$ cat src/rtl/async_fifo_rd_stream.sv
// Read-domain drain stage: credit-based FIFO read issue, small prefetch buffer, valid/ready output.
// Define ASYNC_FIFO_RD_STREAM_CNT_EN to build the delivered-beat counter on o_beat_cnt.
module async_fifo_rd_stream #(
    parameter int DW = 8,
    parameter int BW = 1
) (
    input  logic          rd_clk,
    input  logic          rd_sw_rst,
    output logic          o_fifo_rd_en,
    input  logic [DW-1:0] i_fifo_rd_data,
    input  logic          i_fifo_rd_valid,
    input  logic          i_fifo_empty,
    output logic [DW-1:0] o_m_data,
    output logic          o_m_valid,
    input  logic          i_m_ready,
    output logic [BW:0]   o_level,
    output logic          o_ovf_err,
    output logic [15:0]   o_beat_cnt
);

    localparam int            DEPTH   = 1 << BW;
    localparam logic [BW:0]   DEPTH_C = (BW+1)'(DEPTH);
    localparam logic [BW+1:0] DEPTH_X = (BW+2)'(DEPTH);

    logic [DW-1:0] buf_mem [DEPTH];
    logic [BW-1:0] wr_ptr;
    logic [BW-1:0] rd_ptr;
    logic [BW:0]   count;
    logic          inflight;
    logic          ovf;
    logic          pop;
    logic          push;
    logic [BW+1:0] committed;

    assign o_m_valid = (count != '0);
    assign o_m_data  = buf_mem[rd_ptr];
    assign pop       = o_m_valid & i_m_ready;
    assign o_level   = count;
    assign o_ovf_err = ovf;

    // Slots already owed to the buffer: stored beats plus the outstanding request, less this cycle's pop.
    assign committed    = {1'b0, count} + {{(BW+1){1'b0}}, inflight} - {{(BW+1){1'b0}}, pop};
    assign o_fifo_rd_en = ~rd_sw_rst & ~i_fifo_empty & (committed < DEPTH_X);

    assign push = i_fifo_rd_valid & ((count < DEPTH_C) | pop);

    always_ff @(posedge rd_clk) begin
        if (rd_sw_rst) begin
            wr_ptr   <= '0;
            rd_ptr   <= '0;
            count    <= '0;
            inflight <= 1'b0;
            ovf      <= 1'b0;
        end else begin
            inflight <= o_fifo_rd_en;
            if (push) wr_ptr <= wr_ptr + 1'b1;
            if (pop)  rd_ptr <= rd_ptr + 1'b1;
            case ({push, pop})
                2'b10:   count <= count + 1'b1;
                2'b01:   count <= count - 1'b1;
                default: count <= count;
            endcase
            if (i_fifo_rd_valid & ~push) ovf <= 1'b1;
        end
    end

    always_ff @(posedge rd_clk) begin
        if (push) buf_mem[wr_ptr] <= i_fifo_rd_data;
    end

`ifdef ASYNC_FIFO_RD_STREAM_CNT_EN
    logic [15:0] beat_cnt;

    always_ff @(posedge rd_clk) begin
        if (rd_sw_rst)  beat_cnt <= '0;
        else if (pop)   beat_cnt <= beat_cnt + 16'd1;
    end

    assign o_beat_cnt = beat_cnt;
`else
    assign o_beat_cnt = '0;
`endif

endmodule

$ cat config.mk
export PLATFORM = ihp-sg13g2
export DESIGN_NAME = async_fifo_rd_stream
export DESIGN_NICKNAME = d
export VERILOG_FILES = /design/src/rtl/async_fifo_rd_stream.sv
export SDC_FILE = /design/constraint.sdc
export NUM_CORES = 1
export LEC_CHECK = 0
export BUFFER_PORTS_ARGS = -buffer_cell sg13g2_buf_2
export CAP_MARGIN = 20
export CORE_MARGIN = 20
export CORE_UTILIZATION = 50
export CTS_CLUSTER_SIZE = 8
export DETAILED_ROUTE_END_ITERATION = 8
export PLACE_DENSITY = 0.85
export SLEW_MARGIN = 20
export SYNTH_ARGS = -nofsm -noshare
export SYNTH_HDL_FRONTEND = slang
export SYNTH_SLANG_ARGS = --single-unit
$ cat constraint.sdc
create_clock -name rd_clk -period 0.95 [get_ports rd_clk]
set_input_delay 0.0475 -clock rd_clk [delete_from_list [all_inputs] [get_ports rd_clk]]
set_output_delay 0.0475 -clock rd_clk [all_outputs]
set_load 0.02 [all_outputs]
# Word level (Yosys, flattened, before mapping)
# Memories as Yosys holds them, arrays and structs flattened. A register that Yosys moved wholly into a read port is not among the register bits.
# Index checks and enable logic that the tools add are counted.
# op_classes
addsub	6
n_lt_le_gt_ge	2
n_eq_ne	2
n_mux	5
bitwise_logic	9
reduce_logical	2
# ops
op	count
1-bit AND	5
1-bit 2-to-1 mux	4
2-bit case mux with 2 select lines	1
2-bit nonzero test	2
2-bit by 1-bit adder with 3-bit output	1
3-bit by 2-bit less-than comparator with 1-bit output (second input constant)	1
1-bit NOT	3
3-bit by 1-bit subtractor with 3-bit output	1
1-bit adder (second input constant)	2
2-bit by 1-bit adder with 2-bit output (second input constant)	1
2-bit by 1-bit == test with 1-bit output (second input constant)	1
2-bit == test (second input constant)	1
2-bit less-than comparator (second input constant)	1
2-bit by 1-bit subtractor with 2-bit output (second input constant)	1
1-bit OR	1
# totals
reg_bits	6
mem_bits_rw	16
out_inout_bits	29
word_cells	32
n_memories	1
# mem_list
memory	depth	width	read_ports	rd_clocked_by_memory_dff	write_ports	line_no	rtl
buf_mem	2	8	1	1	1	25	logic [DW-1:0] buf_mem [DEPTH];

# Longest topological paths before layout
# Gate-level depths: netlist of run 1.
# logic_depth
ltp_word	6
mapped_depth	5
mapped_depth_nobuf	3

# Least setup slack after synthesis of run 1
# Ideal clock, no wire load.
# synth_timing
path_kind	register to register
startpoint	reg count[1] (netlist: o_level[1])
endpoint	mem buf_mem[1][0]
t_arrival_ps	779
path_slack_ps	50
stages_incl_launch_ff	6
synth_period_minus_slack_ps	900
path_cell_list	dfrbpq_1 buf_4 nand2b_1 nand3_1 buf_2 mux2_1
# synth_via
elab_chain_len	6
# synth_rtl
element	line_no	rtl
from (decl)	28	logic [BW:0] count;
from (signal assigned)	59	2'b10: count <= count + 1'b1;
from (signal assigned)	60	2'b01: count <= count - 1'b1;
from (signal assigned)	61	default: count <= count;
2-bit nonzero test	35	assign o_m_valid = (count != '0);
1-bit AND	37	assign pop = o_m_valid & i_m_ready;
1-bit OR (*)	45	assign push = i_fifo_rd_valid & ((count < DEPTH_C) | pop);
1-bit AND (*)	45	
1-bit 2-to-1 mux (*)	68	if (push) buf_mem[wr_ptr] <= i_fifo_rd_data;
1-bit 2-to-1 mux (implied by the code) (*)	68	
to (decl)	25	
# Mark *: on every way between the ends. The rest lies on a longest branch, timed or not.

# Worst setup path in the final report of run 1
# layout_timing
startpoint	in rd_sw_rst
endpoint	out o_fifo_rd_en
# layout_via
elab_chain_len	3
# layout_rtl
element	line_no	rtl
from (decl)	8	input logic rd_sw_rst,
1-bit NOT	43	assign o_fifo_rd_en = ~rd_sw_rst & ~i_fifo_empty & (committed < DEPTH_X);
1-bit AND (2 in a row)	43	
to (decl)	9	output logic o_fifo_rd_en,
# Every way passes these cells.

==> results.json, run 1 <==
{
  "metal2_usage": 0.123,
  "numCtsBuffers": 5,
  "hold_violations": 0,
  "grt_pass1_vias": 830,
  "cts_tree": "built",
  "worstReg2RegEnd": "buf_mem[0][6]",
  "r2r_start": "o_level[1]",
  "antenna_found_initial": 0,
  "port_buffers": 25,
  "ys_seq_area_frac": 0.533,
  "clkSinkCount": 23,
  "via_count": 730,
  "ys_seq_elements": 23,
  "clkTransAtPathRegs_ns": 0.07,
  "tightestPinTransition_ns": 0.145,
  "min_path_type": "input pin to register",
  "start_kind": "input pin",
  "die_area_um2": 11000,
  "clk_latency_ns": 0.20,
  "finalSetupTns_ns": 0,
  "cp_num_buf_inv": 3,
  "cp_common_cell": "buf_2",
  "drtIter0Drc": 13,
  "fin_worst_skew_ns": 0.0110,
  "ff2ff_setup_slack_ns": 0.10,
  "globalRoutemetal4Util": 0,
  "setup_violations": 0,
  "outcome": "finished clean",
  "grt_pass1_wl_um": 5440,
  "fin_cells": 158,
  "end_kind": "primary output",
  "gp_congestion": 0.541,
  "cp_max_fo": 7,
  "path_delay_family": "buffers and inverters",
  "htreeDepth": 2,
  "fin_ws_ns": 0.0885,
  "initial_core_util": 0.540,
  "slew_violations": 0,
  "place_ws_ns": 0.00532,
  "path_depth": 5,
  "drt_pass1_iterations": 2,
  "dp.cells": 150,
  "ir_worst_vdd_mv": 5.48,
  "rr_worst_depth": 4,
  "rows": 16,
  "drv_cap": 0,
  "criticalPathCategory": "input pin to primary output",
  "critPathCapture": "o_fifo_rd_en",
  "power_density_nw_per_um2": 867,
  "cp_cell_sequence": "dlygate4sd3_1 -> buf_2 -> or2_1 -> a21oi_2 -> buf_2",
  "synth_cell_types": 24,
  "hpwl_um": 2820,
  "grt-busiest-layer": "Metal2",
  "fmax_ghz": 1.16,
  "synth_top_area_frac": 0.533,
  "rsz0062_at_grt": "no",
  "relSlewSlack": 0.942,
  "grt_usage": 0.0480,
  "ys_top_cells_by_area": "dfrbpq_1, mux2_1, buf_1",
  "synth_area_um2": 2120,
  "drive_gt1_frac": 0.247,
  "fp.dieH_um": 105,
  "fin_crit_ns": 0.862,
  "synthCells": 103,
  "core_area_um2": 3920,
  "overflow": 0,
  "die_w_um": 105,
  "cts_root_buffer": "buf_2",
  "ant_nets": 0,
  "max_stage_delay_ns": 0.36,
  "drc_errors": 0,
  "nNetsFinal": 172,
  "io_pins": 42,
  "cp-startpoint": "rd_sw_rst",
  "wl_per_cell_um": 22.0,
  "area_growth_pct": 21.4,
  "fanout_violations": 0,
  "cp.arrival_ns": 0.81,
  "yosysTopAreaCell": "dfrbpq_1",
  "leakagePower_nw": 98.8,
  "routed_wl_um": 3470,
  "worst-endpoint-required_ns": 0.90,
  "vias_per_cell": 4.62,
  "cts.path.max_buffers": 2,
  "yosysWarnings": 1,
  "cp_slowest_cell": "dlygate4sd3_1",
  "n_antenna_cell": 0,
  "grt_max_degree": 9,
  "fin_crit_sh": 0.907,
  "use_metal3": 0.0750,
  "taps": 0,
  "syn_area_per_cell_um2": 20.5,
  "n_fill_cell": 197
}
[per-stage QoR]
stage          hold WS (ns)  power [mW]  cell area, µm²  utilization
2_1_floorplan         0.100        1.83            2380            -
3_3_place_gp          0.222        1.92            2460        0.627
3_5_place_dp          0.225        1.94            2460        0.627
4_1_cts             0.00142        2.24            2550        0.651
5_1_grt              0.0119        2.32            2570        0.656
6_report             0.0432        2.23            2570        0.656
[power by group]
part           internal, mW  total [mW]  switching [mW]
registers              1.49        1.55          0.0615
logic                 0.202       0.376           0.174
clock network         0.109       0.302           0.193
[worst min-delay path by stage]
stage | from | endpoint | slack, ns | cells past startpoint
after floorplan | rd_sw_rst | o_level[0] | 0.10 | 1
after global placement | rd_sw_rst | o_level[0] | 0.22 | 2
after detailed placement | rd_sw_rst | o_level[1] | 0.23 | 2
after CTS | rd_sw_rst | o_level[1] | 0.001 | 2
after global routing | i_fifo_rd_data[3] | buf_mem[1][3] | 0.01 | 2
final | i_fifo_rd_data[3] | buf_mem[1][3] | 0.04 | 2
[metal layers]
metal / vias to the layer above / wire (µm)
Metal4: 0 / 27
Metal1: 423 / -
Metal2: 303 / 1930
Metal3: 4 / 1520
Metal5: - / 0
[cell type report]
class	instances	area [µm²]	share of cell area
Tie cell	39	283	0.110
Multi-Input combinational cell	56	764	0.297
Clock buffer	5	45.4	0.0177
Timing Repair Buffer	32	318	0.124
Clock inverter	1	5.44	0.00212
Inverter	2	23.6	0.00918
Sequential cell	23	1130	0.440
[registers in the layout (all words and copies together), names as in the netlist, named ones only]
| name | flops |
|---|---|
| buf_mem | 16 |
| o_level | 2 |
| wr_ptr | 1 |
| inflight | 1 |
| o_ovf_err | 1 |
| rd_ptr | 1 |
[synthesized netlist by cell type (all sizes together)]
| cell | number |
|---|---|
| buf | 20 |
| dfrbpq | 23 |
| a21oi | 6 |
| nor2b | 4 |
| nand3b | 1 |
| and2 | 1 |
| nand2b | 5 |
| tiehi | 1 |
| or2 | 2 |
| xor2 | 1 |
| a22oi | 1 |
| inv | 2 |
| o21ai | 3 |
| nand3 | 1 |
| a21o | 2 |
| nor3 | 1 |
| nor2 | 3 |
| tielo | 1 |
| mux2 | 25 |
[logic make-up (layout without fill, tap and decap cells)]
| logic type | count (synthesis) | count (layout) | synth area share |
|---|---|---|---|
| compound gates | 12 | 12 | 0.0557 |
| xor+xnor | 1 | 1 | 0.00686 |
| simple gates | 18 | 18 | 0.0815 |
| flops | 23 | 23 | 0.533 |
| buf+inv | 22 | 40 | 0.102 |
| other cells | 2 | 39 | 0.00686 |
| mux | 25 | 25 | 0.214 |
[repair_timing]
| action | in CTS | in global routing |
|---|---|---|
| resized for setup | 4 | 3 |
| endpoints found under the setup margin | 10 | 14 |
| hold buffers | 0 | 1 |
| hold endpoints to repair | 0 | 3 |
| setup buffers | 2 | 0 |
[placed cells by master (no fill, tap or decap), types with 2 or more instances in the layout]
master / netlist / routed
a21o_1: 2 / 2
a21oi_1: 6 / 5
buf_1: 17 / 3
buf_2: 1 / 30
buf_4: 1 / 2
dfrbpq_1: 23 / 21
dfrbpq_2: 0 / 2
inv_1: 1 / 2
mux2_1: 25 / 25
nand2b_1: 5 / 5
nor2_1: 3 / 3
nor2b_1: 3 / 3
o21ai_1: 3 / 3
or2_1: 2 / 2
tiehi: 1 / 23
tielo: 1 / 16
No activity file was read; power rests on OpenSTA's default activity.
==> run 2: changes to the inputs <==
Settings changed: CORE_UTILIZATION 50 to 36, GPL_TIMING_DRIVEN set to 1, PLACE_DENSITY 0.85 to 0.66, REMOVE_ABC_BUFFERS set to 1.
==> results.json, run 2 (synthesis gave the netlist of run 1 again) <==
{
  "outcome": "finished clean",
  "io_pins": 42,
  "nNetsFinal": 172,
  "slew_violations": 0,
  "report.power.total_mw": 2.35,
  "initial_core_util": 0.386,
  "fanout_violations": 0,
  "core_area_um2": 5480,
  "setup_violations": 0,
  "cp_max_fo": 8,
  "gp_congestion": 0.554,
  "r2r_start": "o_level[1]",
  "layout_common_cells": "buf_2, mux2_1, tiehi, dfrbpq_1, tielo",
  "tightestPinTransition_ns": 0.147,
  "cp-startpoint": "o_level[1]",
  "n_antenna_cell": 0,
  "fin_crit_sh": 0.953,
  "clkSinkCount": 23,
  "antenna_found_initial": 0,
  "cts_root_buffer": "buf_4",
  "place_ws_ns": -0.0388,
  "metal3_length_um": 1710,
  "hold_violations": 0,
  "cp_slowest_cell": "dfrbpq_1",
  "postCtsHoldBufs": 0,
  "htreeDepth": 2,
  "die_area_um2": 13600,
  "final_core_util": 0.470,
  "fmax_ghz": 1.10,
  "hpwl_um": 2940,
  "port_buffers": 25,
  "fin_ws_ns": 0.0447,
  "start_kind": "register",
  "cp_cell_sequence": "buf_1 -> nor2b_2 -> nor3_2 -> buf_8 -> mux2_1",
  "ir_worst_vdd_mv": 5.80,
  "worst-endpoint-required_ns": 1.03,
  "grt_pass1_wl_um": 5800,
  "regMostFlops": "buf_mem",
  "routed_wl_um": 3700,
  "vias_per_cell": 4.65,
  "drt_pass1_iterations": 4,
  "fin_worst_skew_ns": 0.00219,
  "final_common_cell": "buf_2",
  "max_stage_delay_ns": 0.18,
  "numCtsBuffers": 5,
  "drive_gt1_frac": 0.234,
  "cp.arrival_ns": 0.98,
  "power_density_nw_per_um2": 911,
  "criticalPathCategory": "register to register",
  "wl_per_cell_um": 23.4,
  "wl_metal2_um": 1980,
  "grt_usage": 0.0396,
  "clkTransAtPathRegs_ns": 0.05,
  "clk_latency_ns": 0.19,
  "drv_cap": 0,
  "fp.dieH_um": 117,
  "end_kind": "register",
  "largest_register_ffs": 16,
  "ant_nets": 0,
  "die_w_um": 117,
  "metal4_wirelength_um": 13,
  "drtIter0Drc": 22,
  "overflow": 0,
  "finalSetupTns_ns": 0,
  "ff2ff_setup_slack_ns": 0.04,
  "area_growth_pct": 21.7,
  "relSlewSlack": 0.941,
  "fin_crit_ns": 0.905,
  "drc_errors": 0,
  "cts_tree": "built",
  "rows": 19,
  "min_path_type": "input pin to register",
  "cts.path.max_buffers": 2,
  "grt_max_degree": 9,
  "via_count": 735,
  "rsz0062_at_grt": "no",
  "grt_pass1_vias": 906,
  "taps": 0,
  "hp-start": "rd_sw_rst",
  "leakagePower_nw": 194
}
run 2: cell count changes in the layout (fill, tap and decap cells not counted):
cell | before | now
dfrbpq_2 | 2 | 1
a21oi_2 | 1 | 0
dfrbpq_1 | 21 | 22
dlygate4sd3_1 | 1 | 0
buf_4 | 2 | 6
a21oi_1 | 5 | 6
buf_1 | 3 | 4
buf_2 | 30 | 26
run 2: routing by layer:
metal / up-vias / GRT usage / part of all wire
Metal1: 422 / - / -
Metal2: 309 / 0.0958 / 0.53
Metal3: 4 / 0.0662 / 0.46
Metal4: 0 / 0 / 0.0035
Metal5: - / 0 / 0
run 2: stage by stage:
stage                     instance area, µm²  hold WS, ns  cells
after floorplan                         2190        0.100    120
after global placement                  2470        0.229    151
after detailed placement                2470        0.231    151
after CTS                               2560       0.0224    158
after global routing                    2570       0.0276    158
final                                   2570       0.0207    158
run 2: timing repair:
item,in CTS,in global routing
setup buffers,1,0
setup endpoints to repair,16,16
resized for setup,1,2
pin swaps,1,0
run 2: layout make-up:
type	instances	area [µm²]
clock buffer	5	72.6
clock inverter	1	5.44
fill	330	2910
inverter	2	23.6
multi-input combinational	56	758
sequential	23	1130
tie	39	283
timing repair buffer	32	303
run 2: report_power, final:
group          internal, mW  total (mW)  switching, mW
Sequential             1.49        1.55         0.0606
Combinational         0.201       0.377          0.176
Clock                 0.197       0.415          0.217
Total                  1.89        2.35          0.454
run 2: critical path, delay by kind of cell, from the launching register on:
| kind | cells | cell delay, ns |
|---|---|---|
| mux | 1 | 0.16 |
| simple gates | 2 | 0.21 |
| buf+inv | 2 | 0.24 |
| flops | 1 | 0.18 |
run 2: path summary, 6_finish.rpt:
path                                 endpoint  cells after the start
worst max-delay path            buf_mem[0][7]                      5
worst min-delay path               o_level[1]                      2
worst max register to register  buf_mem[0][7]                      5
worst min register to register      o_ovf_err                      2
